File: src/rtl/ca_code_gen_if.sv
// Control and sample bundle between the register bank, the C/A generator and the modulator.
interface ca_code_gen_if;
  logic        enable_in;
  logic [4:0]  n_sat_in;
  logic        ca_phase_start_in;
  logic [15:0] ca_phase_in;
  logic        ca_chip_out;
  logic        chip_tick_out;
  logic        epoch_out;
  logic        code_phase_done_out;

  modport master (
    output enable_in, n_sat_in, ca_phase_start_in, ca_phase_in,
    input  ca_chip_out, chip_tick_out, epoch_out, code_phase_done_out
  );

  modport slave (
    input  enable_in, n_sat_in, ca_phase_start_in, ca_phase_in,
    output ca_chip_out, chip_tick_out, epoch_out, code_phase_done_out
  );
endinterface

File: src/rtl/ca_code_gen.sv
// GPS L1 C/A code generator (G1/G2 Gold code, one sample per clock) with code-phase alignment.
// Define CA_FAST_SLEW_EN to slew one chip per clock during alignment; otherwise one sample per clock.
module ca_code_gen #(
  parameter int SAMPLES_PER_CHIP = 16,
  parameter int CODE_LEN         = 1023
) (
  input logic          clk_in,
  input logic          rst_in_n,
  ca_code_gen_if.slave ca_if
);
  localparam int SW          = $clog2(SAMPLES_PER_CHIP);
  localparam int CW          = $clog2(CODE_LEN);
  localparam int PHASE_LIMIT = CODE_LEN * SAMPLES_PER_CHIP;
  localparam logic [SW-1:0] SAMP_LAST = SW'(SAMPLES_PER_CHIP - 1);
  localparam logic [CW-1:0] CHIP_LAST = CW'(CODE_LEN - 1);

  typedef enum logic [1:0] {
    IDLE  = 2'd0,
    RUN   = 2'd1,
    ALIGN = 2'd2
  } state_t;

  state_t        state_q, state_d;
  logic          start_q;
  logic [SW-1:0] samp_q, samp_d;
  logic [CW-1:0] chip_q, chip_d;
  logic [9:0]    g1_q, g1_d;
  logic [9:0]    g2_q, g2_d;
  logic [CW-1:0] tgt_chip_q, tgt_chip_d;
  logic [SW-1:0] tgt_samp_q, tgt_samp_d;
  logic          done_q, done_d;
  logic          chip_o_q, chip_o_d;
  logic          tick_q, tick_d;
  logic          epoch_q, epoch_d;

  logic          start_edge;
  logic          phase_ok;
  logic          realign;
  logic          at_target;
  logic          run_d;
  logic [9:0]    g1_step, g2_step, g2_mask;
  logic [CW-1:0] chip_adv;
  logic [9:0]    g1_adv, g2_adv;

  function automatic logic [9:0] taps(input int a, input int b);
    return (10'd1 << (a - 1)) | (10'd1 << (b - 1));
  endfunction

  assign start_edge = ca_if.ca_phase_start_in & ~start_q;
  assign phase_ok   = {16'd0, ca_if.ca_phase_in} < 32'(PHASE_LIMIT);
  assign realign    = start_edge && phase_ok && (state_q != IDLE);

  // Bit i holds LFSR stage i+1; new bits enter stage 1 and the output is stage 10.
  assign g1_step = {g1_q[8:0], g1_q[2] ^ g1_q[9]};
  assign g2_step = {g2_q[8:0], g2_q[1] ^ g2_q[2] ^ g2_q[5] ^ g2_q[7] ^ g2_q[8] ^ g2_q[9]};

  assign chip_adv = (chip_q == CHIP_LAST) ? '0 : chip_q + CW'(1);
  assign g1_adv   = (chip_q == CHIP_LAST) ? '1 : g1_step;
  assign g2_adv   = (chip_q == CHIP_LAST) ? '1 : g2_step;

`ifdef CA_FAST_SLEW_EN
  assign at_target = (chip_q == tgt_chip_q);
`else
  assign at_target = (chip_q == tgt_chip_q) && (samp_q == tgt_samp_q);
`endif

  always_comb begin
    g2_mask = taps(4, 9);
    case (ca_if.n_sat_in)
      5'd0:  g2_mask = taps(2, 6);
      5'd1:  g2_mask = taps(3, 7);
      5'd2:  g2_mask = taps(4, 8);
      5'd3:  g2_mask = taps(5, 9);
      5'd4:  g2_mask = taps(1, 9);
      5'd5:  g2_mask = taps(2, 10);
      5'd6:  g2_mask = taps(1, 8);
      5'd7:  g2_mask = taps(2, 9);
      5'd8:  g2_mask = taps(3, 10);
      5'd9:  g2_mask = taps(2, 3);
      5'd10: g2_mask = taps(3, 4);
      5'd11: g2_mask = taps(5, 6);
      5'd12: g2_mask = taps(6, 7);
      5'd13: g2_mask = taps(7, 8);
      5'd14: g2_mask = taps(8, 9);
      5'd15: g2_mask = taps(9, 10);
      5'd16: g2_mask = taps(1, 4);
      5'd17: g2_mask = taps(2, 5);
      5'd18: g2_mask = taps(3, 6);
      5'd19: g2_mask = taps(4, 7);
      5'd20: g2_mask = taps(5, 8);
      5'd21: g2_mask = taps(6, 9);
      5'd22: g2_mask = taps(1, 3);
      5'd23: g2_mask = taps(4, 6);
      5'd24: g2_mask = taps(5, 7);
      5'd25: g2_mask = taps(6, 8);
      5'd26: g2_mask = taps(7, 9);
      5'd27: g2_mask = taps(8, 10);
      5'd28: g2_mask = taps(1, 6);
      5'd29: g2_mask = taps(2, 7);
      5'd30: g2_mask = taps(3, 8);
      5'd31: g2_mask = taps(4, 9);
      default: g2_mask = taps(4, 9);
    endcase
  end

  always_comb begin
    state_d    = state_q;
    samp_d     = samp_q;
    chip_d     = chip_q;
    g1_d       = g1_q;
    g2_d       = g2_q;
    tgt_chip_d = tgt_chip_q;
    tgt_samp_d = tgt_samp_q;
    done_d     = done_q;

    case (state_q)
      IDLE: begin
        samp_d  = '0;
        chip_d  = '0;
        g1_d    = '1;
        g2_d    = '1;
        done_d  = 1'b0;
        state_d = RUN;
      end
      RUN: begin
        samp_d = samp_q + SW'(1);
        if (samp_q == SAMP_LAST) begin
          chip_d = chip_adv;
          g1_d   = g1_adv;
          g2_d   = g2_adv;
        end
      end
      ALIGN: begin
        if (at_target) begin
          samp_d  = tgt_samp_q;
          done_d  = 1'b1;
          state_d = RUN;
        end else begin
`ifdef CA_FAST_SLEW_EN
          chip_d = chip_adv;
          g1_d   = g1_adv;
          g2_d   = g2_adv;
`else
          samp_d = samp_q + SW'(1);
          if (samp_q == SAMP_LAST) begin
            chip_d = chip_adv;
            g1_d   = g1_adv;
            g2_d   = g2_adv;
          end
`endif
        end
      end
      default: state_d = IDLE;
    endcase

    // A fresh in-range edge restarts alignment from phase 0, also while already aligning.
    if (realign) begin
      tgt_chip_d = CW'(ca_if.ca_phase_in >> SW);
      tgt_samp_d = ca_if.ca_phase_in[SW-1:0];
      samp_d     = '0;
      chip_d     = '0;
      g1_d       = '1;
      g2_d       = '1;
      done_d     = 1'b0;
      state_d    = ALIGN;
    end

    if (!ca_if.enable_in) begin
      samp_d  = '0;
      chip_d  = '0;
      g1_d    = '1;
      g2_d    = '1;
      done_d  = 1'b0;
      state_d = IDLE;
    end
  end

  // Outputs are registered from the next position so the first RUN cycle already shows it.
  assign run_d    = (state_d == RUN);
  assign chip_o_d = run_d & (g1_d[9] ^ (^(g2_d & g2_mask)));
  assign tick_d   = run_d && (samp_d == '0);
  assign epoch_d  = tick_d && (chip_d == '0);

  always_ff @(posedge clk_in or negedge rst_in_n) begin
    if (!rst_in_n) begin
      state_q    <= IDLE;
      start_q    <= 1'b0;
      samp_q     <= '0;
      chip_q     <= '0;
      g1_q       <= '1;
      g2_q       <= '1;
      tgt_chip_q <= '0;
      tgt_samp_q <= '0;
      done_q     <= 1'b0;
      chip_o_q   <= 1'b0;
      tick_q     <= 1'b0;
      epoch_q    <= 1'b0;
    end else begin
      state_q    <= state_d;
      start_q    <= ca_if.ca_phase_start_in;
      samp_q     <= samp_d;
      chip_q     <= chip_d;
      g1_q       <= g1_d;
      g2_q       <= g2_d;
      tgt_chip_q <= tgt_chip_d;
      tgt_samp_q <= tgt_samp_d;
      done_q     <= done_d;
      chip_o_q   <= chip_o_d;
      tick_q     <= tick_d;
      epoch_q    <= epoch_d;
    end
  end

  assign ca_if.ca_chip_out         = chip_o_q;
  assign ca_if.chip_tick_out       = tick_q;
  assign ca_if.epoch_out           = epoch_q;
  assign ca_if.code_phase_done_out = done_q;
endmodule

File: src/flat_wrapper.sv
// flat-port wrapper written by rule: the top's interface ports become plain ports
module ca_code_gen_flat 
#(
  parameter int SAMPLES_PER_CHIP = 16,
  parameter int CODE_LEN         = 1023
)
  (clk_in, rst_in_n, ca_if_enable_in, ca_if_n_sat_in, ca_if_ca_phase_start_in, ca_if_ca_phase_in, ca_if_ca_chip_out, ca_if_chip_tick_out, ca_if_epoch_out, ca_if_code_phase_done_out);
  ca_code_gen_if ca_if_i ();
  input logic clk_in;
  input logic rst_in_n;
  input wire logic [$bits(ca_if_i.enable_in)-1:0] ca_if_enable_in;
  input wire logic [$bits(ca_if_i.n_sat_in)-1:0] ca_if_n_sat_in;
  input wire logic [$bits(ca_if_i.ca_phase_start_in)-1:0] ca_if_ca_phase_start_in;
  input wire logic [$bits(ca_if_i.ca_phase_in)-1:0] ca_if_ca_phase_in;
  output wire logic [$bits(ca_if_i.ca_chip_out)-1:0] ca_if_ca_chip_out;
  output wire logic [$bits(ca_if_i.chip_tick_out)-1:0] ca_if_chip_tick_out;
  output wire logic [$bits(ca_if_i.epoch_out)-1:0] ca_if_epoch_out;
  output wire logic [$bits(ca_if_i.code_phase_done_out)-1:0] ca_if_code_phase_done_out;
  assign ca_if_i.enable_in = ca_if_enable_in;
  assign ca_if_i.n_sat_in = ca_if_n_sat_in;
  assign ca_if_i.ca_phase_start_in = ca_if_ca_phase_start_in;
  assign ca_if_i.ca_phase_in = ca_if_ca_phase_in;
  assign ca_if_ca_chip_out = ca_if_i.ca_chip_out;
  assign ca_if_chip_tick_out = ca_if_i.chip_tick_out;
  assign ca_if_epoch_out = ca_if_i.epoch_out;
  assign ca_if_code_phase_done_out = ca_if_i.code_phase_done_out;
  ca_code_gen #(.SAMPLES_PER_CHIP(SAMPLES_PER_CHIP), .CODE_LEN(CODE_LEN)) u_core (.clk_in(clk_in), .rst_in_n(rst_in_n), .ca_if(ca_if_i));
endmodule
File: config.mk
export PLATFORM = ihp-sg13g2
export DESIGN_NAME = ca_code_gen_flat
export DESIGN_NICKNAME = d
export VERILOG_FILES = /design/src/rtl/ca_code_gen_if.sv /design/src/rtl/ca_code_gen.sv /design/src/flat_wrapper.sv
export SDC_FILE = /design/constraint.sdc
export NUM_CORES = 1
export LEC_CHECK = 0
export BUFFER_PORTS_ARGS = -buffer_cell sg13g2_buf_1
export CAP_MARGIN = 5
export CORE_UTILIZATION = 45
export DETAILED_ROUTE_END_ITERATION = 8
export PLACE_DENSITY = 0.76
export SETUP_SLACK_MARGIN = 0.2
export SKIP_CTS_REPAIR_TIMING = 1
export SLEW_MARGIN = 20
export SYNTH_ARGS = -nofsm -noshare
export SYNTH_HDL_FRONTEND = slang
export SYNTH_SLANG_ARGS = --single-unit
File: constraint.sdc
create_clock -name clk_in -period 1.6 [get_ports clk_in]
set_clock_uncertainty 0.15 [all_clocks]
set_input_delay 0 -clock clk_in [delete_from_list [all_inputs] [get_ports clk_in]]
set_output_delay 0 -clock clk_in [all_outputs]
set_load 0.03 [all_outputs]
==> metrics.md <==
| Metric | Value |
|---|---|
| TAP cells | `0` |
| CP peak stage delay | `240 ps` |
| Fin crit share | `1.25` |
| Peak VDD IR | `5.25 mV` |
| Clock Path Buffers | `2` |
| Initial antenna violation count | `0` |
| Final core area utilization | `0.585` |
| FP Rows | `32` |
| Leak | `434 nW` |
| DRT Pass-1 Iters | `4` |
| GP Congestion | `0.491` |
| CTS tree | `done` |
| Die span in y | `157 um` |
| DR vias | `4072` |
| Num CTS Buffers | `9` |
| Sequential cell area fraction in the yosys report | `0.399` |
| Max_cap viols | `0` |
| WL final | `15.1 mm` |
| Worst Path Arrival | `1980 ps` |
| Post-synth cell types | `35` |
| Metal3 routed WL | `5.84 mm` |
| WL Metal2 | `8.20 mm` |
| Final ANT Viol Nets | `0` |
| Yosys warns | `1` |
| Worst Slack Setup Final | `-406 ps` |
| Number of global-route vias before repair | `3703` |
| Vias per cell | `6.25` |
| Count of final hold-check violations | `0` |
| Max Slew Vio Count | `0` |
| Root Buffer | `buf_4` |
| CP max-delay cell | `nor4_2` |
| Power Total | `3.14 mW` |
| CP cell instances | `xor2_1 -> nor4_2 -> nand4_1 -> buf_4 -> nand3_1 -> buf_1 -> a221oi_1 -> o21ai_1 -> buf_1 -> nand3_1 -> a221oi_1 -> mux2_1` |
| Crit path required time | `1580 ps` |
| Top sig layer | `Metal4` |
| Fmax | `499 MHz` |
| Antenna diode count | `0` |
| Power Density | `364 nW/um2` |
| Initial Util | `0.458` |
| Dpl ws | `-386 ps` |
| Initial DRC Count | `302` |
| Worst Tran Pin Value | `236 ps` |
| Crit. End Element | `flop` |
| # clock sinks | `55` |
| Pins over their fanout limit | `0` |
| Max_slew headroom | `0.906` |
| Synth top area cells | `dfrbpq_1, o21ai_1, nand2_1` |
| Area Overhead vs Synth | `27.9%` |
| Drt drc | `0` |
| Largest net degree at the start of global routing | `9` |
| Crit-path max FO | `5` |
| Status | `finished, violations left` |
| Avg WL per Cell | `23.2 um` |
| DP HPWL | `11.2 mm` |
| Clock Latency Late Sink | `240 ps` |
| WL Metal4 | `1.08 mm` |
| Global route total overflow | `0` |
| Cell taking the most area after synthesis | `dfrbpq_1` |
| CP Launch Type | `flop` |
| Syn Area/Cell | `15.2 um2` |
| Final Setup Violations | `26` |
| Total GRT Usage | `0.0764` |
| Setup Crit Path Kind | `flop to flop` |
| Port buffer count | `28` |
| I/O pin cnt | `29` |
| Top-area cell type share of the netlist area | `0.399` |
| Hold crit path type | `primary input to flop` |
| Post-layout nets | `678` |
| Yosys reg bits | `55` |
| RSZ-0062 raised after global routing | `true` |
| Die width | `157 um` |
| DIE AREA | `24800 um2` |
| Violated checks | `negative setup slack` |
| Clock slew at the register clock pins of the worst setup and hold paths | `60 ps` |
| Htree depth | `3` |
| Synthesized area | `6750 um2` |
| Post-Syn Instances | `445` |
| First-pass GRT wire length | `22.1 mm` |
| Share of cells above drive strength 1 | `0.147` |
| Net count after synthesis | `470` |
| Period minus WS final | `2010 ps` |
| Core Area | `14700 um2` |
## cell usage after synthesis
master,count
or3_2,1
o21ai_1,52
or2_2,1
and4_1,5
a21o_1,7
a221oi_1,11
nor3_1,2
a21oi_2,2
nor2_1,32
nand2_2,2
nand3_1,16
or4_1,1
buf_1,11
buf_2,4
and2_1,13
or2_1,5
a21oi_1,22
nor4_1,3
and3_1,4
nor2b_1,6
a22oi_1,23
nand4_1,10
mux2_1,14
xnor2_1,12
buf_8,11
nand3b_1,1
nand2_1,42
inv_2,1
dfrbpq_1,55
and4_2,1
buf_4,9
nand2b_1,11
xor2_1,14
nor4_2,7
inv_1,34
## worst max-delay path, delay by kind of cell, from the launching register on
family	cells	cell delay, ps
and+or+nand+nor	4	590
AOI/OAI and AO/OA	3	390
buffers and inverters	3	320
DFF	1	200
muxes	1	120
xor gates and xnor gates	1	110
## flip-flops by register name, summed over array words and instances, names as in the netlist, 2 cells and up
signal             flops
u_core.chip_q         10
u_core.g1_q           10
u_core.g2_q           10
u_core.tgt_chip_q     10
u_core.samp_q          4
u_core.tgt_samp_q      4
u_core.state_q         2
## cell usage in the layout (no fill, tap or decap), types with 17 or more instances in the layout
cell / n
buf_1: 175
o21ai_1: 52
dfrbpq_1: 47
inv_1: 35
nand2_1: 35
nor2_1: 23
a22oi_1: 23
buf_2: 20
a21oi_1: 19
dlygate4sd3_1: 17
## cell type report
cell class / count / area, um2
Clock inverter: 1 / 5.44
Clock buffer: 9 / 131
Sequential cell: 55 / 2710
Multi-Input combinational cell: 320 / 3450
Inverter: 35 / 192
Fill cell: 803 / 6110
Timing Repair Buffer: 232 / 2150
## path summary, 6_finish.rpt
path / from / endpoint / slack, ps / depth (start not counted)
worst max register to register: u_core.chip_q[7] / u_core.ca_if.ca_chip_out / -410 / 12
max in group asynchronous: rst_in_n / u_core.g2_q[8] / 550 / 4
worst max-delay path: u_core.chip_q[7] / u_core.ca_if.ca_chip_out / -410 / 12
worst min-delay path: ca_if_enable_in / u_core.ca_if.code_phase_done_out / 30 / 5
worst min register to register: u_core.ca_if.code_phase_done_out / u_core.ca_if.code_phase_done_out / 150 / 2
min in group asynchronous: rst_in_n / u_core.samp_q[3] / 240 / 2
## where the power goes
group / total (mW) / internal [mW] / switching [mW]
Combinational: 0.574 / 0.285 / 0.289
Sequential: 2.06 / 2.01 / 0.0484
Clock: 0.513 / 0.210 / 0.303
Total: 3.14 / 2.50 / 0.640
## logic make-up (layout without fill, tap and decap cells)
logic type / after synthesis / count (layout) / share of synthesized area
flops: 55 / 55 / 0.399
buf+inv: 70 / 277 / 0.104
xor+xnor: 26 / 26 / 0.0559
mux: 14 / 14 / 0.0376
compound gates: 117 / 117 / 0.178
simple gates: 163 / 163 / 0.226
## layer usage
layer | global-route usage | vias to the layer above
Metal3 | 0.107 | 202
Metal2 | 0.210 | 1861
Metal5 | 0 | -
Metal1 | - | 2009
Metal4 | 0.000185 | 0
## through the flow
stage / instance area, um2 / std cells / TNS [ps] / hold WS (ps)
after detailed placement: 7730 / 600 / -2440 / 15.4
after floorplan: 6790 / 445 / -269 / -118
after global placement: 7730 / 600 / -1910 / 12.6
after CTS: 7870 / 610 / -2850 / -239
after global routing: 8630 / 652 / -6440 / 30.8
final: 8630 / 652 / -3530 / 32.3
Power figures use the tool's default switching activity.
